The PDK used here is ASAP7 with modified .lib files: the timing, capacitance and power values were changed, while the .lef, .gds and wire RC files are unchanged. All results below are for the modified .lib, and differ from what the original PDK gives.

--- config.mk ---
export PLATFORM = asap7
export DESIGN_NAME = f1_reaction_timer
export DESIGN_NICKNAME = d
export VERILOG_FILES = /design/src/rtl/f1_pkg.sv /design/src/rtl/f1_lfsr.sv /design/src/rtl/f1_reaction_timer.sv
export SDC_FILE = /design/constraint.sdc
export NUM_CORES = 1
export LEC_CHECK = 0
export BC_NLDM_LIB_FILES = /design/modified/asap7sc7p5t_AO_RVT_FF_nldm_211120.lib /design/modified/asap7sc7p5t_INVBUF_RVT_FF_nldm_220122.lib /design/modified/asap7sc7p5t_OA_RVT_FF_nldm_211120.lib /design/modified/asap7sc7p5t_SIMPLE_RVT_FF_nldm_211120.lib /design/modified/asap7sc7p5t_SEQ_RVT_FF_nldm_220123.lib
export BUFFER_PORTS_ARGS = -buffer_cell BUFx2_ASAP7_75t_R
export CORE_MARGIN = 0.75
export CORE_UTILIZATION = 58
export CORNER = BC
export DETAILED_ROUTE_END_ITERATION = 8
export GPL_TIMING_DRIVEN = 0
export PLACE_DENSITY = 0.81
export SLEW_MARGIN = 15
export SYNTH_ARGS = -nofsm -noshare
export SYNTH_HDL_FRONTEND = slang
export SYNTH_HIERARCHICAL = 1
export SYNTH_MINIMUM_KEEP_SIZE = 0
export SYNTH_SLANG_ARGS = --single-unit
--- constraint.sdc ---
# times in ps, capacitances in fF
create_clock -name clk -period 270 [get_ports clk]
set_input_delay 54 -clock clk [delete_from_list [all_inputs] [get_ports clk]]
set_output_delay 54 -clock clk [all_outputs]
set_load 2 [all_outputs]
--- src/rtl/f1_pkg.sv ---
// Shared definitions for the F1 reaction timer: FSM states, LFSR geometry and feedback taps.
package f1_pkg;

    typedef enum logic [2:0] {
        ST_IDLE,
        ST_ARMED,
        ST_DELAY,
        ST_TIMING,
        ST_DONE
    } f1_state_t;

    localparam int unsigned LFSR_W = 7;

    // x^7 + x^6 + 1: feedback from the two most significant stages
    localparam logic [LFSR_W-1:0] LFSR_TAPS = 7'b110_0000;

    function automatic logic [LFSR_W-1:0] lfsr_next(input logic [LFSR_W-1:0] q);
        return {q[LFSR_W-2:0], ^(q & LFSR_TAPS)};
    endfunction

endpackage

--- src/rtl/f1_lfsr.sv ---
// Free-running 7-bit Fibonacci LFSR used to pick the random lights-out delay.
module f1_lfsr
    import f1_pkg::*;
(
    input  logic              clk,
    input  logic              rst,
    input  logic [LFSR_W-1:0] seed,
    output logic [LFSR_W-1:0] q
);

    // A zero seed would lock the register up, so it is replaced by 1
    always_ff @(posedge clk) begin
        if (rst)
            q <= (seed == '0) ? LFSR_W'(1) : seed;
        else
            q <= lfsr_next(q);
    end

endmodule

--- src/rtl/f1_reaction_timer.sv ---
// F1 start-lights reaction timer: random delay after full lights, then times the driver's press.
// Optional feature macro: JUMP_START_EN (detect presses before lights-out as jump starts).
module f1_reaction_timer
    import f1_pkg::*;
#(
    parameter int unsigned        CNT_W     = 16,
    parameter logic [LFSR_W-1:0]  LFSR_SEED = 7'h01
) (
    input  logic             clk,
    input  logic             rst,
    input  logic             start,
    input  logic             tick,
    input  logic [7:0]       lights_in,
    input  logic             btn,
    output logic             lights_off,
    output logic             react_valid,
    output logic [CNT_W-1:0] react_time,
    output logic             jump_start,
    output logic             timeout,
    output logic             busy
);

    f1_state_t         state, state_nxt;
    logic [LFSR_W-1:0] lfsr_q;
    logic [LFSR_W-1:0] dly_cnt;
    logic [CNT_W-1:0]  cnt;
    logic              btn_q;
    logic              press;
    logic              jump_press;
    logic              arm;
    logic              finish;
    logic              fin_to;
    logic [CNT_W-1:0]  fin_time;

    f1_lfsr u_lfsr (
        .clk  (clk),
        .rst  (rst),
        .seed (LFSR_SEED),
        .q    (lfsr_q)
    );

    assign press = btn & ~btn_q;

`ifdef JUMP_START_EN
    assign jump_press = press && (state == ST_ARMED || state == ST_DELAY);

    always_ff @(posedge clk) begin
        if (rst || arm)
            jump_start <= 1'b0;
        else if (finish)
            jump_start <= jump_press;
    end
`else
    assign jump_press = 1'b0;
    assign jump_start = 1'b0;
`endif

    always_ff @(posedge clk) begin
        if (rst)
            state <= ST_IDLE;
        else
            state <= state_nxt;
    end

    always_comb begin
        state_nxt = state;
        arm       = 1'b0;
        finish    = 1'b0;
        fin_to    = 1'b0;
        fin_time  = '0;
        case (state)
            ST_IDLE, ST_DONE: begin
                if (start) begin
                    state_nxt = ST_ARMED;
                    arm       = 1'b1;
                end
            end
            ST_ARMED: begin
                if (jump_press) begin
                    state_nxt = ST_DONE;
                    finish    = 1'b1;
                end else if (lights_in == 8'hFF) begin
                    state_nxt = ST_DELAY;
                end
            end
            ST_DELAY: begin
                // A jump start outranks a coincident delay expiry
                if (jump_press) begin
                    state_nxt = ST_DONE;
                    finish    = 1'b1;
                end else if (tick && dly_cnt == LFSR_W'(1)) begin
                    state_nxt = ST_TIMING;
                end
            end
            ST_TIMING: begin
                if (press) begin
                    state_nxt = ST_DONE;
                    finish    = 1'b1;
                    fin_time  = cnt;
                end else if (&cnt) begin
                    state_nxt = ST_DONE;
                    finish    = 1'b1;
                    fin_time  = '1;
                    fin_to    = 1'b1;
                end
            end
            default: state_nxt = ST_IDLE;
        endcase
    end

    always_ff @(posedge clk) begin
        if (rst) begin
            btn_q       <= 1'b0;
            react_valid <= 1'b0;
            react_time  <= '0;
            timeout     <= 1'b0;
            dly_cnt     <= '0;
            cnt         <= '0;
        end else begin
            btn_q       <= btn;
            react_valid <= finish;
            if (arm) begin
                react_time <= '0;
                timeout    <= 1'b0;
            end else if (finish) begin
                react_time <= fin_time;
                timeout    <= fin_to;
            end
            if (state == ST_ARMED && state_nxt == ST_DELAY)
                dly_cnt <= lfsr_q;
            else if (state == ST_DELAY && tick)
                dly_cnt <= dly_cnt - LFSR_W'(1);
            // Held at zero outside TIMING so the entry cycle reads 0
            if (state != ST_TIMING)
                cnt <= '0;
            else if (state_nxt == ST_TIMING)
                cnt <= cnt + CNT_W'(1);
        end
    end

    assign lights_off = (state == ST_TIMING);
    assign busy       = (state == ST_ARMED) || (state == ST_DELAY) || (state == ST_TIMING);

endmodule

--- asap7_excerpts/config.mk ---
# Excerpt of asap7/config.mk
# The design's config.mk overrides what is set with ?=.
export DONT_USE_CELLS          = *x1p*_ASAP7* *xp*_ASAP7*
export DONT_USE_CELLS          += SDF* ICG*
export MIN_ROUTING_LAYER       ?= M2
export MIN_CLK_ROUTING_LAYER   ?= M4
export MAX_ROUTING_LAYER       ?= M7
--- asap7_excerpts/tech.lef ---
# Excerpt of asap7/lef/asap7_tech_1x_201209.lef
LAYER M1
  TYPE ROUTING ;
  DIRECTION VERTICAL ;
  PITCH 0.036 ;
  WIDTH 0.018 ;
END M1
LAYER M2
  TYPE ROUTING ;
  DIRECTION HORIZONTAL ;
  WIDTH 0.018 ;
  PITCH 0.045 0.036 ;
END M2
LAYER M3
  TYPE ROUTING ;
  DIRECTION VERTICAL ;
  PITCH 0.036 ;
  WIDTH 0.018 ;
END M3
LAYER M4
  TYPE ROUTING ;
  DIRECTION HORIZONTAL ;
  PITCH 0.048 ;
  WIDTH 0.024 ;
END M4
LAYER M5
  TYPE ROUTING ;
  DIRECTION VERTICAL ;
  PITCH 0.048 ;
  WIDTH 0.024 ;
END M5
LAYER M6
  TYPE ROUTING ;
  DIRECTION HORIZONTAL ;
  PITCH 0.064 ;
  WIDTH 0.032 ;
END M6
LAYER M7
  TYPE ROUTING ;
  DIRECTION VERTICAL ;
  PITCH 0.064 ;
  WIDTH 0.032 ;
  TYPE ROUTING ;
  DIRECTION VERTICAL ;
END M7
# Excerpt of asap7/lef/asap7sc7p5t_28_R_1x_220121a.lef
SITE asap7sc7p5t
  CLASS CORE ;
  SIZE 0.054 BY 0.270 ;
END asap7sc7p5t
--- asap7_excerpts/setRC.tcl ---
# Excerpt of asap7/setRC.tcl
# kohm/um and fF/um, for estimates until the routed wires are extracted.
set_layer_rc -layer M2 -resistance 4.62311E-02 -capacitance 1.84542E-01
set_layer_rc -layer M3 -resistance 3.63251E-02 -capacitance 1.53955E-01
set_layer_rc -layer M4 -resistance 2.03083E-02 -capacitance 1.89434E-01
set_layer_rc -layer M5 -resistance 1.93005E-02 -capacitance 1.71593E-01
set_layer_rc -layer M6 -resistance 1.18619E-02 -capacitance 1.76146E-01
set_layer_rc -layer M7 -resistance 1.25311E-02 -capacitance 1.47030E-01
set_wire_rc -signal -resistance 3.23151E-02 -capacitance 1.73323E-01
set_wire_rc -clock -resistance 5.13971E-02 -capacitance 1.44549E-01
--- asap7_excerpts/modified/cells.lib ---
/* modified .lib: these are not the original PDK's values */
/* An excerpt, not the whole library; the values are the modified ones that the flow read. Cells:
   for some kinds of gate, the type with the most instances after synthesis of run 1. It also covers
   part of the worst setup path after layout of run 1. Delay tables are given for some arcs of that
   path, cut to the rows and columns near its slews and loads. Where several tables fit an arc's
   edges, the slowest sets its delay; tables that set no delay on this path are left out. Further
   tables are examples, with their first few index points only. All files have the units and
   conditions of the first. Other cells, attributes and tables are omitted. */
/* /design/modified/asap7sc7p5t_AO_RVT_FF_nldm_211120.lib (modified) */
library (asap7sc7p5t_AO_RVT_FF_nldm_211120) {
  delay_model : table_lookup;
  capacitive_load_unit (1,ff);
  leakage_power_unit : "1pW";
  time_unit : "1ps";
  voltage_unit : "1V";
  nom_voltage : 0.77;
  lu_table_template (delay_template_7x7_x1) {
    variable_1 : input_net_transition;
    variable_2 : total_output_net_capacitance;
  }
  power_lut_template (power_template_7x7_x1) {
    variable_1 : input_transition_time;
    variable_2 : total_output_net_capacitance;
  }
  cell (AOI221x1_ASAP7_75t_R) {
    area : 0.20412;
    leakage_power () {
      value : 94.8629;
    }
    pin (Y) {
      direction : output;
      function : "(!A1 * !B1 * !C) + (!A1 * !B2 * !C) + (!A2 * !B1 * !C) + (!A2 * !B2 * !C)";
      max_capacitance : 46.08;
      timing () {
        related_pin : "B1";
        timing_sense : negative_unate;
        timing_type : combinational;
        when : "(A1 * !A2 * B2 * !C)";
        cell_rise (delay_template_7x7_x1) {
          index_1 ("5, 10, 20");
          index_2 ("0.72, 1.44");
          values ( \
            "9.34547, 12.0845", \
            "10.4745, 13.2506", \
            "12.2847, 15.4197" \
          );
        }
      }
      internal_power () {
        related_pin : "C";
        when : "(!A1 * !A2 * !B1 * !B2)";
        rise_power (power_template_7x7_x1) {
          index_1 ("5, 10, 20");
          index_2 ("0.72, 1.44");
          values ( \
            "0.304599, 0.30831", \
            "0.297156, 0.300994", \
            "0.296238, 0.299069" \
          );
        }
      }
    }
    pin (A1) {
      direction : input;
      capacitance : 0.98542;
      rise_capacitance : 0.968188;
      fall_capacitance : 0.98542;
    }
    pin (A2) {
      direction : input;
      capacitance : 0.939006;
      rise_capacitance : 0.928926;
      fall_capacitance : 0.939006;
    }
    pin (B1) {
      direction : input;
      capacitance : 0.987839;
      rise_capacitance : 0.972094;
      fall_capacitance : 0.987839;
    }
    pin (B2) {
      direction : input;
      capacitance : 0.94657;
      rise_capacitance : 0.937227;
      fall_capacitance : 0.94657;
    }
    pin (C) {
      direction : input;
      capacitance : 0.962874;
      rise_capacitance : 0.962874;
      fall_capacitance : 0.961688;
    }
  }
}
/* /design/modified/asap7sc7p5t_INVBUF_RVT_FF_nldm_220122.lib (modified) */
library (asap7sc7p5t_INVBUF_RVT_FF_nldm_211120) {
  lu_table_template (delay_template_7x7_x1) {
    variable_1 : input_net_transition;
    variable_2 : total_output_net_capacitance;
  }
  power_lut_template (power_template_7x7_x1) {
    variable_1 : input_transition_time;
    variable_2 : total_output_net_capacitance;
  }
  cell (BUFx2_ASAP7_75t_R) {
    area : 0.0729;
    leakage_power () {
      value : 76.5412;
    }
    pin (Y) {
      direction : output;
      function : "A";
      max_capacitance : 92.16;
    }
    pin (A) {
      direction : input;
      capacitance : 0.68668;
      rise_capacitance : 0.68668;
      fall_capacitance : 0.68628;
    }
  }
  cell (BUFx4f_ASAP7_75t_R) {
    area : 0.11664;
    pin (Y) {
      direction : output;
      function : "A";
      max_capacitance : 184.32;
      timing () {
        related_pin : "A";
        timing_sense : positive_unate;
        timing_type : combinational;
        cell_fall (delay_template_7x7_x1) {
          index_1 ("5, 10, 20");
          index_2 ("5.76, 11.52");
          values ( \
            "10.5043, 13.1466", \
            "11.6885, 14.3258", \
            "13.8001, 16.4479" \
          );
        }
      }
    }
    pin (A) {
      direction : input;
      capacitance : 1.29704;
      rise_capacitance : 1.29704;
      fall_capacitance : 1.29637;
    }
  }
  cell (BUFx6f_ASAP7_75t_R) {
    area : 0.1458;
    pin (Y) {
      direction : output;
      function : "A";
      max_capacitance : 184.32;
      timing () {
        related_pin : "A";
        timing_sense : positive_unate;
        timing_type : combinational;
        cell_fall (delay_template_7x7_x1) {
          index_1 ("5, 10");
          index_2 ("11.52, 23.04");
          values ( \
            "11.2236, 14.6269", \
            "12.4215, 15.818" \
          );
        }
      }
    }
    pin (A) {
      direction : input;
      capacitance : 1.58646;
      rise_capacitance : 1.58646;
      fall_capacitance : 1.58225;
    }
  }
  cell (INVx1_ASAP7_75t_R) {
    area : 0.04374;
    leakage_power () {
      value : 29.0284;
    }
    pin (Y) {
      direction : output;
      function : "!A";
      max_capacitance : 46.08;
      timing () {
        related_pin : "A";
        timing_sense : negative_unate;
        timing_type : combinational;
        cell_rise (delay_template_7x7_x1) {
          index_1 ("5, 10");
          index_2 ("0.72, 1.44");
          values ( \
            "5.0451, 6.96343", \
            "6.48081, 8.59696" \
          );
        }
      }
      internal_power () {
        related_pin : "A";
        rise_power (power_template_7x7_x1) {
          index_1 ("5, 10, 20");
          index_2 ("0.72, 1.44");
          values ( \
            "0.196704, 0.202587", \
            "0.189392, 0.192932", \
            "0.191946, 0.193329" \
          );
        }
      }
    }
    pin (A) {
      direction : input;
      capacitance : 0.909342;
      rise_capacitance : 0.909292;
      fall_capacitance : 0.909342;
    }
  }
}
/* /design/modified/asap7sc7p5t_OA_RVT_FF_nldm_211120.lib (modified) */
library (asap7sc7p5t_OA_RVT_FF_nldm_211120) {
  lu_table_template (delay_template_7x7_x1) {
    variable_1 : input_net_transition;
    variable_2 : total_output_net_capacitance;
  }
  cell (OA21x2_ASAP7_75t_R) {
    area : 0.10206;
    leakage_power () {
      value : 117.209;
    }
    pin (Y) {
      direction : output;
      function : "(A1 * B) + (A2 * B)";
      max_capacitance : 92.16;
      timing () {
        related_pin : "B";
        timing_sense : positive_unate;
        timing_type : combinational;
        when : "(A1 * !A2)";
        cell_fall (delay_template_7x7_x1) {
          index_1 ("10, 20, 40");
          index_2 ("1.44, 2.88, 5.76");
          values ( \
            "12.7091, 14.6569, 18.0153", \
            "15.5025, 17.4684, 20.8484", \
            "19.521, 21.6156, 25.0963" \
          );
        }
      }
    }
    pin (A1) {
      direction : input;
      capacitance : 0.772946;
      rise_capacitance : 0.76265;
      fall_capacitance : 0.772946;
    }
    pin (A2) {
      direction : input;
      capacitance : 0.810612;
      rise_capacitance : 0.810612;
      fall_capacitance : 0.810526;
    }
    pin (B) {
      direction : input;
      capacitance : 0.795401;
      rise_capacitance : 0.795401;
      fall_capacitance : 0.786565;
    }
  }
}
/* /design/modified/asap7sc7p5t_SIMPLE_RVT_FF_nldm_211120.lib (modified) */
library (asap7sc7p5t_SIMPLE_RVT_FF_nldm_250407) {
  lu_table_template (delay_template_7x7) {
    variable_1 : input_net_transition;
    variable_2 : total_output_net_capacitance;
  }
  cell (AND3x1_ASAP7_75t_R) {
    area : 0.08748;
    cell_leakage_power : 78.0236;
    leakage_power () {
      value : 78.0236;
    }
    pin (Y) {
      direction : output;
      function : "(A * B * C)";
      max_capacitance : 46.08;
      timing () {
        related_pin : "A";
        timing_sense : positive_unate;
        timing_type : combinational;
        cell_rise (delay_template_7x7) {
          index_1 ("5, 10");
          index_2 ("0.72, 1.44, 2.88");
          values ( \
            "14.1103, 16.4036, 20.3195", \
            "15.2352, 17.5157, 21.4255" \
          );
        }
      }
    }
    pin (A) {
      direction : input;
      capacitance : 0.95385;
      rise_capacitance : 0.952536;
      fall_capacitance : 0.95385;
    }
    pin (B) {
      direction : input;
      capacitance : 0.894173;
      rise_capacitance : 0.894173;
      fall_capacitance : 0.877863;
    }
    pin (C) {
      direction : input;
      capacitance : 0.942309;
      rise_capacitance : 0.942309;
      fall_capacitance : 0.924878;
    }
  }
  cell (NAND2x1_ASAP7_75t_R) {
    area : 0.08748;
    cell_leakage_power : 75.9437;
    leakage_power () {
      value : 75.9437;
    }
    pin (Y) {
      direction : output;
      function : "(!A) + (!B)";
      max_capacitance : 46.08;
      timing () {
        related_pin : "A";
        timing_sense : negative_unate;
        timing_type : combinational;
        cell_rise (delay_template_7x7) {
          index_1 ("5, 10, 20");
          index_2 ("0.72, 1.44, 2.88");
          values ( \
            "9.77122, 12.2941, 17.1981", \
            "11.8364, 14.3743, 19.3118", \
            "15.4908, 18.5105, 23.6426" \
          );
        }
      }
    }
    pin (A) {
      direction : input;
      capacitance : 1.28399;
      rise_capacitance : 1.28399;
      fall_capacitance : 1.24392;
    }
    pin (B) {
      direction : input;
      capacitance : 1.28585;
      rise_capacitance : 1.28394;
      fall_capacitance : 1.28585;
    }
  }
  cell (NOR2x1_ASAP7_75t_R) {
    area : 0.08748;
    cell_leakage_power : 51.8364;
    leakage_power () {
      value : 51.8364;
    }
    pin (Y) {
      direction : output;
      function : "(!A * !B)";
      max_capacitance : 46.08;
      timing () {
        related_pin : "A";
        timing_sense : negative_unate;
        timing_type : combinational;
        cell_rise (delay_template_7x7) {
          index_1 ("5, 10, 20");
          index_2 ("0.72, 1.44, 2.88");
          values ( \
            "4.66781, 5.96741, 8.50925", \
            "5.50625, 6.84733, 9.40188", \
            "6.58643, 8.18536, 11.0239" \
          );
        }
      }
    }
    pin (A) {
      direction : input;
      capacitance : 1.26375;
      rise_capacitance : 1.22119;
      fall_capacitance : 1.26375;
    }
    pin (B) {
      direction : input;
      capacitance : 1.28086;
      rise_capacitance : 1.28086;
      fall_capacitance : 1.27859;
    }
  }
  cell (OR2x2_ASAP7_75t_R) {
    area : 0.08748;
    pin (Y) {
      direction : output;
      function : "(A) + (B)";
      max_capacitance : 92.16;
      timing () {
        related_pin : "B";
        timing_sense : positive_unate;
        timing_type : combinational;
        cell_fall (delay_template_7x7) {
          index_1 ("10, 20, 40");
          index_2 ("1.44, 2.88");
          values ( \
            "18.6015, 21.1757", \
            "21.7821, 24.3419", \
            "26.6236, 29.2767" \
          );
        }
      }
    }
    pin (A) {
      direction : input;
      capacitance : 0.562637;
      rise_capacitance : 0.550281;
      fall_capacitance : 0.562637;
    }
    pin (B) {
      direction : input;
      capacitance : 0.560601;
      rise_capacitance : 0.560601;
      fall_capacitance : 0.560042;
    }
  }
  cell (OR3x1_ASAP7_75t_R) {
    area : 0.08748;
    cell_leakage_power : 96.1048;
    leakage_power () {
      value : 96.1048;
    }
    pin (Y) {
      direction : output;
      function : "(A) + (B) + (C)";
      max_capacitance : 46.08;
    }
    pin (A) {
      direction : input;
      capacitance : 0.640621;
      rise_capacitance : 0.640621;
      fall_capacitance : 0.639418;
    }
    pin (B) {
      direction : input;
      capacitance : 0.600923;
      rise_capacitance : 0.589431;
      fall_capacitance : 0.600923;
    }
    pin (C) {
      direction : input;
      capacitance : 0.633343;
      rise_capacitance : 0.6205;
      fall_capacitance : 0.633343;
    }
  }
  cell (OR4x1_ASAP7_75t_R) {
    area : 0.10206;
    pin (Y) {
      direction : output;
      function : "(A) + (B) + (C) + (D)";
      max_capacitance : 46.08;
      timing () {
        related_pin : "A";
        timing_sense : positive_unate;
        timing_type : combinational;
        cell_fall (delay_template_7x7) {
          index_1 ("20, 40, 80");
          index_2 ("0.72, 1.44, 2.88, 5.76");
          values ( \
            "26.7265, 29.7345, 34.6631, 42.9851", \
            "31.8478, 34.9618, 39.9791, 48.395", \
            "39.5384, 42.6277, 47.6294, 56.1633" \
          );
        }
      }
    }
    pin (A) {
      direction : input;
      capacitance : 0.643791;
      rise_capacitance : 0.643791;
      fall_capacitance : 0.642272;
    }
    pin (B) {
      direction : input;
      capacitance : 0.601372;
      rise_capacitance : 0.590101;
      fall_capacitance : 0.601372;
    }
    pin (C) {
      direction : input;
      capacitance : 0.600087;
      rise_capacitance : 0.587673;
      fall_capacitance : 0.600087;
    }
    pin (D) {
      direction : input;
      capacitance : 0.617834;
      rise_capacitance : 0.604337;
      fall_capacitance : 0.617834;
    }
  }
  cell (TIEHIx1_ASAP7_75t_R) {
    area : 0.04374;
    cell_leakage_power : 0.873494;
    leakage_power () {
      value : 0.873494;
    }
    pin (H) {
      direction : output;
      function : "1";
    }
  }
  cell (XNOR2x2_ASAP7_75t_R) {
    area : 0.16038;
    cell_leakage_power : 155.909;
    leakage_power () {
      value : 155.909;
    }
    pin (Y) {
      direction : output;
      function : "(A * B) + (!A * !B)";
      max_capacitance : 92.16;
      timing () {
        related_pin : "A";
        timing_sense : non_unate;
        timing_type : combinational;
        cell_rise (delay_template_7x7) {
          index_1 ("5, 10, 20");
          index_2 ("1.44, 2.88, 5.76");
          values ( \
            "24.2603, 26.9132, 31.676", \
            "25.6121, 28.2713, 33.0293", \
            "27.9781, 30.6339, 35.4042" \
          );
        }
      }
    }
    pin (A) {
      direction : input;
      capacitance : 1.5476;
      rise_capacitance : 1.53844;
      fall_capacitance : 1.5476;
    }
    pin (B) {
      direction : input;
      capacitance : 1.45051;
      rise_capacitance : 1.45051;
      fall_capacitance : 1.31305;
    }
  }
}
/* /design/modified/asap7sc7p5t_SEQ_RVT_FF_nldm_220123.lib (modified) */
library (asap7sc7p5t_SEQ_RVT_FF_nldm_220123) {
  lu_table_template (delay_template_7x7) {
    variable_1 : input_net_transition;
    variable_2 : total_output_net_capacitance;
  }
  power_lut_template (passive_power_template_7x1) {
    variable_1 : input_transition_time;
  }
  cell (DFFHQNx1_ASAP7_75t_R) {
    area : 0.2916;
    leakage_power () {
      value : 132.614;
    }
    pin (QN) {
      direction : output;
      function : "IQN";
      max_capacitance : 46.08;
      timing () {
        related_pin : "CLK";
        timing_sense : non_unate;
        timing_type : rising_edge;
        cell_fall (delay_template_7x7) {
          index_1 ("20, 40");
          index_2 ("5.76, 11.52");
          values ( \
            "43.7334, 55.568", \
            "46.8692, 58.6954" \
          );
        }
      }
    }
    pin (CLK) {
      direction : input;
      capacitance : 0.50113;
      rise_capacitance : 0.496751;
      fall_capacitance : 0.50113;
      internal_power () {
        when : "(!D * !QN)";
        fall_power (passive_power_template_7x1) {
          index_1 ("5, 10");
          values ( \
            "0.875926, 0.868855" \
          );
        }
      }
    }
    pin (D) {
      direction : input;
      capacitance : 0.596496;
      rise_capacitance : 0.596496;
      fall_capacitance : 0.594486;
    }
    ff (IQN,IQNN) {
      clocked_on : "CLK";
      next_state : "!D";
    }
  }
}
# results with the modified .lib
After elaboration in Yosys (flattened, before gate mapping). Index checks and enable logic that the tools add are counted.

Memory bits (read-only): 0. Output and inout port bits: 21. Memories: 0. Bits in registers: 52. RAM bits: 0. Word-level logic and storage cells: 51. Input port bits: 13. Bits in latches: 0.

Reduce and logical (&&, ||, !) cells: 12. Multiplexer cells: 18. Add/sub/neg operators: 2. Eq/ne operators: 9. Bitwise operators: 2. Multipliers: 0. Shift-type cells: 0. Divide/modulo/power cells: 0. $lt $le $gt $ge: 0.

Operator list (number): $mux 16 (3); $add 16x1->16 const B (1); $reduce_and 16->1 (1); $mux 3 (5); $mux 7 (2); $eq 3x2->1 const B (4); $pmux 3 s4 (1); $eq 8x8->1 const B (1); $eq 7x1->1 const B (1); $mux 1 (7); $reduce_xor 7->1 (1); $sub 7x1->7 const B (1); $reduce_or 2->1 (3); $eq 3x1->1 const B (1); $eq 3x3->1 const B (1); $logic_and 1x1->1 (3); $logic_not 3->1 (1); $ne 3x2->1 const B (1); $logic_or 1x1->1 (2); $reduce_bool 2->1 (1); $and 1x1->1 (1); $not 1->1 (1).

Depth between registers and ports, before layout. Gate-level depths: netlist of run 1.

Word-level depth: 7. Depth in mapped cells: 9. Depth with buffers taken out: 5.

Modules after synthesis. The synthesis of run 1 kept the hierarchy.

By module, submodules not included: f1_reaction_timer (times used 1, area each 34.161 um^2, cells an instance 258); f1_lfsr (times used 1, area each 4.272 um^2, cells an instance 34).

Worst setup path before layout of run 1. Ideal clock, no wire load.

Kind: reg2reg. Start point: register cnt[8]. End point: register cnt[10]. Cell stages (with the launch flop): 8. Arrival: 182.2 ps. Required time: 257.8 ps. Setup time: 12.2 ps. Buffers on the path: 2. Path slack: 75.6 ps. Clock period less this slack: 194.4 ps. Path through: DFFHQNx1 -> OR4x2 -> OR2x2 -> BUFx6f -> AO32x1 -> BUFx3 -> NAND3x1 -> AND3x1.

Longest elaborated chain between the ends: 5.

Ends and longest elaborated chain: start: declaration (line f1_reaction_timer.sv:26) `logic [CNT_W-1:0] cnt;`; start signal: assignment (line f1_reaction_timer.sv:137) `cnt <= cnt + CNT_W'(1);`; $reduce_and 16->1 (line f1_reaction_timer.sv:100) `end else if (&cnt) begin`; $mux 3 (line f1_reaction_timer.sv:100); $mux 3 (line f1_reaction_timer.sv:96) `if (press) begin`; $pmux 3 s4 (line f1_reaction_timer.sv:71) `case (state)`; $eq 3x2->1 (line f1_reaction_timer.sv:136) `else if (state_nxt == ST_TIMING)`.

Parallel ways exist; a longest one is shown, timed or not. A chain may end at the register's enable or synchronous reset.

Final worst setup path of run 1.
Start point: register cnt[4]. End point: register react_time[12].

Longest elaborated chain between the ends: 4.

Ends and longest elaborated chain: $reduce_and 16->1 (*) (line f1_reaction_timer.sv:100); $mux 16 / $mux 1 (equally long branches) (line f1_reaction_timer.sv:100); $mux 16 / $mux 1 (equally long branches) (line f1_reaction_timer.sv:96); $mux 16 / $mux 1 (equally long branches); end signal: assignment (line f1_reaction_timer.sv:126) `react_time <= fin_time;`; end: declaration (line f1_reaction_timer.sv:17) `output logic [CNT_W-1:0] react_time,`.

Every way passes the cells marked *; elsewhere a longest branch is shown, timed or not.

The excerpt's cells in the synthesized netlist of run 1.
Cells by type: DFFHQNx1 (number 52, total area 15.163 um^2); INVx1 (number 49, total area 2.143 um^2); AND3x1 (number 22, total area 1.925 um^2); NAND2x1 (number 17, total area 1.487 um^2); AOI221x1 (number 16, total area 3.266 um^2); OA21x2 (number 15, total area 1.531 um^2); OR3x1 (number 13, total area 1.137 um^2); NOR2x1 (number 11, total area 0.962 um^2); BUFx2 (number 9, total area 0.656 um^2); OR4x1 (number 7, total area 0.714 um^2); OR2x2 (number 5, total area 0.437 um^2); XNOR2x2 (number 2, total area 0.321 um^2); BUFx6f (number 2, total area 0.292 um^2); BUFx4f (number 1, total area 0.117 um^2); TIEHIx1 (number 1, total area 0.044 um^2); types not in the excerpt (23) (number 70, total area 8.238 um^2); all cells (number 292, total area 38.433 um^2).

Cell delays on the worst setup path of the routed design of run 1. With extracted wires. A load is pins plus wire; the timer also models wire resistance, so a delay can differ from the table's value at that load.

Kind: reg2reg. Clock arrival at the launching flip-flop: 29.2 ps.

Arc by arc: DFFHQNx1 (pins CLK to QN, edges rise to fall, input wire delay 0.0 ps, input transition 23.8 ps, fanout 6, load 6.20 fF, cell delay 44.9 ps, arrival at the output 74.1 ps); OR4x1 (pins A to Y, edges fall to fall, input wire delay 0.9 ps, input transition 33.4 ps, fanout 3, load 2.84 fF, cell delay 38.0 ps, arrival at the output 113.0 ps); OR2x2 (pins B to Y, edges fall to fall, input wire delay 0.2 ps, input transition 22.5 ps, fanout 1, load 1.35 fF, cell delay 22.2 ps, arrival at the output 135.4 ps); BUFx4f (pins A to Y, edges fall to fall, input wire delay 0.1 ps, input transition 8.4 ps, fanout 10, load 10.34 fF, cell delay 12.7 ps, arrival at the output 148.2 ps); OR3x2 (pins C to Y, edges fall to fall, input wire delay 0.9 ps, input transition 12.8 ps, fanout 2, load 2.23 fF, cell delay 28.7 ps, arrival at the output 177.8 ps); OA21x2 (pins B to Y, edges fall to fall, input wire delay 0.1 ps, input transition 12.9 ps, fanout 1, load 1.60 fF, cell delay 13.7 ps, arrival at the output 191.6 ps); BUFx6f (pins A to Y, edges fall to fall, input wire delay 0.1 ps, input transition 7.7 ps, fanout 9, load 12.25 fF, cell delay 10.8 ps, arrival at the output 202.5 ps); BUFx12f (pins A to Y, edges fall to fall, input wire delay 2.2 ps, input transition 12.6 ps, fanout 10, load 12.81 fF, cell delay 10.7 ps, arrival at the output 215.4 ps); AOI221x1 (pins B1 to Y, edges fall to rise, input wire delay 2.8 ps, input transition 11.5 ps, fanout 1, load 0.68 fF, cell delay 10.6 ps, arrival at the output 228.7 ps).

Arrival: 228.8 ps. Required time: 291.2 ps. Path slack: 62.4 ps.

# results with the modified .lib
==> impl_metrics.yaml, run 1 <==
status:
  run_status: "complete, no violations"
placement:
  globalplace.congestion: 0.516
  dp_hpwl_um: 459
  placement.cell_area_um2: 43.0
  placement.setup.worst_slack_ps: 67.3
  io_buffer_count: 32
route:
  detail_route.first_pass.iterations: 2
  drt_wl_total_um: 578
  drt_iter0_drc: 49
  routed_wire_length_per_instance_um: 1.44
  post-route-drc-count: 0
  viasPerCell: 6.53
  via_count: 2626
  postRouteAntennaNets: 0
setup_path:
  critical_path_peak_fanout: 10
  startpoint: "cnt[4]"
  worstSetupPathType: "flip-flop to flip-flop"
  cp_slowest_cell: "DFFHQNx1_ASAP7_75t_R"
  worst_setup_path_start_kind: "flip-flop"
  regToRegStartpoint: "cnt[4]"
  cp_data_required_time_ps: 291
  crit_path_end_kind: "flip-flop"
  crit_arrival_ps: 229
  r2r.worst_path.cells: 8
  timing.critical_path.slowest_cell_delay_ps: 45
  crit_chain: "OR4x1 -> OR2x2 -> BUFx4f -> OR3x2 -> OA21x2 -> BUFx6f -> BUFx12f -> AOI221x1"
global_routing:
  overall_fraction_of_global_route_tracks_in_use_pct: 8.26
  first_global_vias: 2383
  first_pass_grt_wire_length_um: 997
  maximum_number_of_pins_on_one_net_before_global_route_repair: 17
  grt_remaining_overflow: 0
pwr:
  p_total_mw: 0.579
  total_power_density_per_cell_area_mw_per_mm2: 13200
  cellLeakagePower_nw: 28.2
  max-vdd-ir-drop_mv: 3.40
layout:
  finish.utilization_pct: 69.0
  drive_above_1_share_pct: 27.9
  nets: 356
  num_antenna_cells: 0
  post_route_design_area_um2: 43.8
  fillers: 367
  area.growth.synth_to_final_pct: 13.9
clocking:
  tritoncts_clock_tree: "built"
  ctsHtreeMaxLevel: 2
  cts.reportedPaths.clkPinSlew_ps: 24
  cts_resized: 0
  total_cts_buffers: 5
  cts_max_path_buffers: 2
  ctsHoldBuffers: 0
  clock_sink_count: 52
  clockRootBuffer: "BUFx2_ASAP7_75t_R"
  postCtsSetupRepairBufs: 0
  clock_latency_ps: 30
synth:
  yosys.area.top_type: "DFFHQNx1_ASAP7_75t_R"
  synthFlopType: "DFFHQNx1_ASAP7_75t_R"
  synth.top_cells.by_area: "DFFHQNx1_ASAP7_75t_R, AOI221x1_ASAP7_75t_R, INVx1_ASAP7_75t_R"
  synth_async_sr_flop_share_pct: 0
  synthesis.area_per_instance_um2: 0.132
  postSynthCellCount: 292
  post_synth_num_cell_types: 38
  synth.cell_area_um2: 38.4
  synth_top_cell_area_share_pct: 39.5
  syn_warnings: 33
  sequential_fraction_of_the_synthesis_area_pct: 39.5
  ys_seq_elements: 52
run:
  drv_cap: 0
timing:
  timing.final.ws_setup_ps: 62.4
  worst-slew-pin-transition_ps: 56.0
  report.final.hold_viol_count: 0
  setup_viol: 0
  period_share_pct: 76.9
  timing.slew.headroom_pct: 82.5
  clock.fmax_ghz: 4.82
  final.setup_skew_ps: 3.29
  aggregate_negative_setup_slack_ps: 0
  slew_violations: 0
  unrepaired_setup_endpoints_after_global_routing: "no"
  period_minus_slack_ps: 208
floorplan:
  rows: 29
  placeableCoreArea_um2: 63.4
  die_x_um: 9.64
  chipHeight_um: 9.64
  floorplan.die_area_um2: 92.9
  io_pins: 34
  initial_core_utilization_pct: 60.6
min_path:
  hp-start: "react_time[0]"
  min-delay-path-class: "flip-flop to flip-flop"
  worst_hold_path.num_cells: 1
-- kinds of logic after synthesis --
logic type / share of synthesized area (%)
AO/OA/AOI/OAI: 26.7
XOR/XNOR: 0.835
buffers and inverters: 9.79
flip-flops: 39.5
other: 0.228
AND/OR/NAND/NOR: 23.0
-- path summary, 6_finish.rpt --
kind                     to  slack (ps)
max          react_time[12]          62
min           react_time[0]          33
max reg2reg  react_time[12]          62
min reg2reg   react_time[0]          33
-- per-layer routing --
| metal | GRT usage [%] | wire [µm] | vias up |
|---|---|---|---|
| M4 | 2.72 | 47 | 17 |
| M5 | 2.32 | 14 | 0 |
| M7 | 0 | 0 | - |
| M3 | 16.7 | 280 | 110 |
| M2 | 18.4 | 235 | 1396 |
| M6 | 0 | 0 | 0 |
| M1 | - | - | 1103 |
-- cell type report --
class	instances	area [µm²]	area share (%)
Clock inverter	2	0.102	0.233
Clock buffer	6	0.685	1.57
Multi-Input combinational cell	173	19.4	44.4
Buffer	16	1.62	3.70
Timing Repair Buffer	32	2.33	5.33
Inverter	49	2.14	4.90
Tap cell	58	1.69	3.86
Sequential cell	52	15.2	34.6
Tie cell	14	0.612	1.40
-- where the power goes --
part / total [mW] / leakage (nW) / internal [mW] / switching (mW)
Sequential: 0.356 / 7.43 / 0.352 / 0.00427
Clock: 0.183 / 0.522 / 0.0881 / 0.0951
Combinational: 0.0399 / 20.2 / 0.0193 / 0.0206
-- stage by stage --
| stage | std cells | hold WS (ps) |
|---|---|---|
| 3_5_place_dp | 394 | 32.9 |
| 5_1_grt | 402 | 33.8 |
| 3_3_place_gp | 394 | 32.1 |
| 6_report | 402 | 33.4 |
| 2_1_floorplan | 304 | 30.9 |
| 4_1_cts | 402 | 33.4 |
-- cell usage after synthesis, types with 3 or more instances --
cell / count
AOI221x1_ASAP7_75t_R: 16
AND5x1_ASAP7_75t_R: 3
OA211x2_ASAP7_75t_R: 8
NAND2x1_ASAP7_75t_R: 17
DFFHQNx1_ASAP7_75t_R: 52
AO21x1_ASAP7_75t_R: 12
OR3x1_ASAP7_75t_R: 13
AND3x1_ASAP7_75t_R: 22
AND4x1_ASAP7_75t_R: 5
OR2x2_ASAP7_75t_R: 5
AOI21x1_ASAP7_75t_R: 14
NOR2x1_ASAP7_75t_R: 11
INVx1_ASAP7_75t_R: 49
BUFx2_ASAP7_75t_R: 9
AND2x2_ASAP7_75t_R: 4
OR4x1_ASAP7_75t_R: 7
OA21x2_ASAP7_75t_R: 15
-- sequential cells by signal, summed over array words and instances (netlist names) --
name / cells
state: 3
timeout: 1
react_valid: 1
react_time: 16
u_lfsr/q: 7
cnt: 16
btn_q: 1
dly_cnt: 7
-- critical path, delay by kind of cell, from the launching register on --
family / cells / cell delay [ps]
compound gates: 2 / 24
flops: 1 / 45
buf+inv: 3 / 34
simple gates: 3 / 89
-- cells in the final DEF, fill, tap and decap left out, drive strengths merged, types with 2 or more instances in the layout --
master,n
OA211,8
AO21,12
AND5,3
XNOR2,2
OR4,8
AOI22,2
DFFHQN,52
OA21,15
AOI211,2
AND2,4
AOI221,16
OR3,16
AND4,5
AND3,22
OR2,5
AO32,2
BUF,54
TIELO,13
OAI21,2
NAND2,17
AOI21,14
NAND3,2
NOR2,11
INV,51
Power figures use the tool's default switching activity.
==> run 2: changes to the inputs <==
==> constraint.sdc (replaced) <==
# times in ps, capacitances in fF
create_clock -name clk -period 192 [get_ports clk]
set_input_delay 38.4 -clock clk [delete_from_list [all_inputs] [get_ports clk]]
set_output_delay 38.4 -clock clk [all_outputs]
set_load 2 [all_outputs]
# results with the modified .lib
==> impl_metrics.yaml, run 2 (synthesis results as in run 1) <==
status:
  run_status: "complete, no violations"
pwr:
  total_power_density_per_cell_area_mw_per_mm2: 16100
  power_switching_share_pct: 22.7
  cellLeakagePower_nw: 32.7
  power_frac_seq_pct: 66.4
  combinational_power_share_pct: 7.5
  max-vdd-ir-drop_mv: 3.70
  p_total_mw: 0.754
  clock_power_share_pct: 26.1
  power_switching_mw: 0.171
  internal_power_summed_over_all_cells_mw: 0.583
clocking:
  clockRootBuffer: "BUFx2_ASAP7_75t_R"
  tritoncts_clock_tree: "built"
  cts_max_path_buffers: 2
  cts.reportedPaths.clkPinSlew_ps: 24
  ctsHtreeMaxLevel: 2
  total_cts_buffers: 5
  clock_latency_ps: 30
  clock_sink_count: 52
timing:
  timing.slew.headroom_pct: 82.4
  period_share_pct: 98.0
  final.setup_skew_ps: 3.07
  slew_violations: 0
  worst-slew-pin-transition_ps: 56.3
  setup_viol: 0
  hold-worst-slack_ps: 19.9
  timing.final.ws_setup_ps: 3.88
  period_minus_slack_ps: 188
  report.final.hold_viol_count: 0
  clock.fmax_ghz: 5.32
route:
  via_count: 2737
  postRouteAntennaNets: 0
  detail_route_m4_wl_um: 56
  drt_wl_total_um: 635
  drt_iter0_drc: 47
  viasPerCell: 6.32
  m3RoutedLength_um: 314
  post-route-drc-count: 0
  detail_route.first_pass.iterations: 3
  m2_length_um: 250
  routed_wire_length_per_instance_um: 1.47
placement:
  placement.setup.worst_slack_ps: -12.2
  dp_hpwl_um: 462
  place_inst: 394
  globalplace.congestion: 0.518
  io_buffer_count: 32
layout:
  drive_above_1_share_pct: 35.5
  nets: 387
  finish.utilization_pct: 73.7
  mostFrequentLayoutCell: "INVx1_ASAP7_75t_R"
  num_antenna_cells: 0
  layout.cells.most_common_list: "INVx1_ASAP7_75t_R, DFFHQNx1_ASAP7_75t_R, BUFx2_ASAP7_75t_R"
  area.growth.synth_to_final_pct: 21.5
  largest_registers: "cnt x16, react_time x16"
  final-instance-count-excl-fill: 433
setup_path:
  crit_path_end_kind: "flip-flop"
  worstSetupPathType: "flip-flop to flip-flop"
  cp_data_required_time_ps: 215
  regToRegSetupSlack_ps: 4
  critical_path_peak_fanout: 10
  crit_arrival_ps: 211
  worst_setup_path_start_kind: "flip-flop"
floorplan:
  initial_core_utilization_pct: 60.6
  placeableCoreArea_um2: 63.4
  rows: 29
  floorplan.die_area_um2: 92.9
  chipHeight_um: 9.64
  io_pins: 34
  die_x_um: 9.64
min_path:
  min-delay-path-class: "input pin to flip-flop"
run:
  drv_cap: 0
global_routing:
  first_global_vias: 2549
  maximum_number_of_pins_on_one_net_before_global_route_repair: 17
  grt_remaining_overflow: 0
  overall_fraction_of_global_route_tracks_in_use_pct: 8.99
  first_pass_grt_wire_length_mm: 1.08
## run 2: changes by cell type in the layout (fill, tap and decap cells not counted), sizes merged
cell  previous run  this run
INV             51        52
BUF             54        84
## run 2: routing by layer
layer | vias up | part of all wire, % | global-route usage, %
M1 | 1164 | - | -
M2 | 1420 | 39 | 19.6
M3 | 132 | 49 | 18.8
M4 | 21 | 8.8 | 2.86
M5 | 0 | 2.2 | 2.23
M6 | 0 | 0 | 0
M7 | - | 0 | 0
## run 2: final timing paths
check | startpoint | endpoint | cells after the start
min | btn | btn_q | 2
min reg2reg | react_time[0] | react_time[0] | 1
max reg2reg | cnt[8] | react_time[12] | 8
max | cnt[8] | react_time[12] | 8
## run 2: final cells by class
| type | instances | area (µm²) |
|---|---|---|
| plain buffers | 16 | 1.68 |
| clock inverters | 3 | 0.190 |
| repair buffers | 63 | 5.04 |
| clock buffers | 5 | 0.365 |
| fillers | 343 | 16.7 |
| well taps | 58 | 1.69 |
| tie cells | 14 | 0.612 |
| flip-flops and latches | 52 | 15.2 |
| multi-input cells | 173 | 19.8 |
| inverters | 49 | 2.14 |
## run 2: timing repair
action | CTS | global route
hold buffers | 0 | 0
endpoints found under the setup margin | 22 | 10
gates resized for setup | 3 | 2
pin swaps | 2 | 4
setup buffers | 14 | 17
## run 2: metrics by stage
stage	TNS [ps]	instance area, µm²
final	0	46.7
after global routing	-1.93	46.7
after CTS	0	45.0
after detailed placement	-138	43.2
after floorplan	-9.57	39.2
after global placement	-132	43.2
## run 2: critical path: stages, from the launching register on
cell,delay [ps]
DFFHQNx2_ASAP7_75t_R,38
OR4x2_ASAP7_75t_R,36
OR2x2_ASAP7_75t_R,20
BUFx6f_ASAP7_75t_R,10
OR3x2_ASAP7_75t_R,26
OA21x2_ASAP7_75t_R,13
BUFx6f_ASAP7_75t_R,11
BUFx12f_ASAP7_75t_R,10
AOI221x1_ASAP7_75t_R,11
## run 2: power by group through the flow
stage / registers (mW) / clock network [mW] / logic (mW)
4_1_cts: 0.501 / 0.198 / 0.0561
3_3_place_gp: 0.521 / 0 / 0.0555
3_5_place_dp: 0.521 / 0 / 0.0559
6_report: 0.501 / 0.197 / 0.0565
5_1_grt: 0.501 / 0.207 / 0.0595
2_1_floorplan: 0.520 / 0 / 0.0428
==> run 3: changes to the inputs <==
--- a/config.mk
+++ b/config.mk
@@ -12,7 +12,7 @@
 export CORNER = BC
 export DETAILED_ROUTE_END_ITERATION = 8
 export GPL_TIMING_DRIVEN = 0
-export PLACE_DENSITY = 0.81
+export PLACE_DENSITY = 0.92
 export SLEW_MARGIN = 15
 export SYNTH_ARGS = -nofsm -noshare
 export SYNTH_HDL_FRONTEND = slang
# results with the modified .lib
==> impl_metrics.yaml, run 3 (synthesis results as in run 1) <==
status:
  run_status: "complete, no violations"
clocking:
  ctsHoldBuffers: 0
  cts.reportedPaths.clkPinSlew_ps: 28
  clock_sink_count: 52
  tritoncts_clock_tree: "built"
  total_cts_buffers: 5
  cts_max_path_buffers: 2
  clock_latency_ps: 32
  clockRootBuffer: "BUFx2_ASAP7_75t_R"
  ctsHtreeMaxLevel: 2
global_routing:
  maximum_number_of_pins_on_one_net_before_global_route_repair: 18
  overall_fraction_of_global_route_tracks_in_use_pct: 9.50
  first_pass_grt_wire_length_mm: 1.13
  grt_remaining_overflow: 0
  first_global_vias: 2669
min_path:
  min-delay-path-class: "input pin to flip-flop"
  worst_hold_path.num_cells: 2
  whs_endpoint: "btn_q"
  hp-start: "btn"
setup_path:
  cp_slowest_cell: "DFFHQNx1_ASAP7_75t_R"
  timing.critical_path.slowest_cell_delay_ps: 38
  worst_setup_path_start_kind: "flip-flop"
  cpLargestDelayFamily: "simple AND/OR/NAND/NOR gates"
  cp_data_required_time_ps: 214
  path_common_cell: "BUFx6f_ASAP7_75t_R"
  worstSetupPathType: "flip-flop to flip-flop"
  regToRegStartpoint: "cnt[10]"
  regToRegSetupSlack_ps: 4
  critical_path_peak_fanout: 10
  number_of_buffers_and_inverters_on_the_critical_path: 3
  crit_path_end_kind: "flip-flop"
  worst_r2r_endpoint: "react_time[9]"
  crit_chain: "OR4x2 -> OR2x2 -> BUFx6f -> OR3x2 -> OA21x2 -> BUFx6f -> BUFx12f -> AOI221x1"
  crit_arrival_ps: 210
  r2r.worst_path.cells: 8
placement:
  globalplace.congestion: 0.530
  io_buffer_count: 32
  dp_hpwl_um: 484
pwr:
  p_total_mw: 0.791
  max-vdd-ir-drop_mv: 4.40
  total_power_density_per_cell_area_mw_per_mm2: 17000
  cellLeakagePower_nw: 32.2
layout:
  nets: 381
  drive_above_1_share_pct: 35.0
  multi_input_comb_area_um2: 19.8
  fillers: 316
  largest_registers: "cnt x16, react_time x16"
  layout.cells.most_common_list: "INVx1_ASAP7_75t_R, DFFHQNx1_ASAP7_75t_R, BUFx2_ASAP7_75t_R"
  area.growth.synth_to_final_pct: 20.7
  mostFrequentLayoutCell: "INVx1_ASAP7_75t_R"
  num_antenna_cells: 0
  register_area_um2: 15.2
route:
  via_count: 2820
  detail_route.first_pass.iterations: 4
  routed_wire_length_per_instance_um: 1.65
  drt_wl_total_um: 706
  post-route-drc-count: 0
  postRouteAntennaNets: 0
  drt_iter0_drc: 41
  viasPerCell: 6.60
timing:
  setup_viol: 0
  timing.slew.headroom_pct: 81.8
  unrepaired_setup_endpoints_after_global_routing: "yes"
  aggregate_negative_setup_slack_ps: 0
  final.setup_skew_ps: 4.86
  slew_violations: 0
  clock.fmax_ghz: 5.31
  period_share_pct: 98.2
  period_minus_slack_ps: 188
  report.final.hold_viol_count: 0
  worst-slew-pin-transition_ps: 58.2
floorplan:
  die_x_um: 9.64
  initial_core_utilization_pct: 60.6
  io_pins: 34
  rows: 29
  floorplan.die_area_um2: 92.9
  placeableCoreArea_um2: 63.4
  chipHeight_um: 9.64
run:
  drv_cap: 0
## run 3: cell count changes in the layout (fill, tap and decap cells not counted)
cell / before / now
BUFx3_ASAP7_75t_R: 32 / 25
BUFx6f_ASAP7_75t_R: 3 / 5
DFFHQNx1_ASAP7_75t_R: 49 / 48
DFFHQNx2_ASAP7_75t_R: 3 / 4
INVx1_ASAP7_75t_R: 50 / 49
INVx3_ASAP7_75t_R: 2 / 1
INVx5_ASAP7_75t_R: 0 / 1
## run 3: per-layer routing
metal	track usage, %	vias up	wire length, µm
M2	20.0	1454	242
M4	2.72	32	76
M1	-	1152	-
M7	0	-	0
M3	20.5	182	366
M5	2.70	0	21
M6	0	0	0
## run 3: area by class of cell
class,instances,share of cell area [%]
clock inverter,2,0.377
timing repair buffer,57,9.87
inverter,49,4.62
clock buffer,6,1.10
sequential,52,32.8
tie,14,1.32
multi-input combinational,173,42.6
tap,58,3.65
buffer,16,3.61
## run 3: through the flow
step / cell area (µm²) / utilization, % / cells / hold WS [ps] / setup WS (ps)
2_1_floorplan: 39.2 / - / 304 / 30.9 / -1.14
3_3_place_gp: 43.2 / 68.1 / 394 / 32.1 / -10.9
3_5_place_dp: 43.2 / 68.1 / 394 / 32.3 / -12.1
4_1_cts: 45.3 / 71.4 / 417 / 18.6 / 0.326
5_1_grt: 46.4 / 73.1 / 427 / 17.8 / -0.970
6_report: 46.4 / 73.1 / 427 / 19.0 / 3.53
## run 3: worst reg2reg max path: cells and delay by family, from the launching register on
kind / cells / stage delay [ps]
flops: 1 / 38
compound gates: 2 / 26
simple gates: 3 / 83
buf+inv: 3 / 32
## run 3: report_power, final
part	leakage, nW	switching (mW)	total [mW]	internal [mW]
Sequential	7.59	0.00609	0.501	0.495
Combinational	24.2	0.0296	0.0568	0.0271
Clock	0.422	0.145	0.233	0.0880
## run 3: timing repair
action | CTS | global route
pin swaps | 2 | 4
setup buffers | 15 | 10
resized for setup | 5 | 1
endpoints found under the setup margin | 23 | 10
cloned | 0 | 0
## run 3: worst max-delay path by stage
stage               cells past startpoint  startpoint  slack (ps)             end
finish                                  8     cnt[10]           4   react_time[9]
global route                            8      cnt[9]          -1  react_time[15]
CTS                                     8      cnt[9]         0.3  react_time[14]
detailed placement                      8      cnt[8]         -12  react_time[14]
global placement                        8      cnt[8]         -11  react_time[12]
floorplan                               7      cnt[8]          -1         cnt[13]
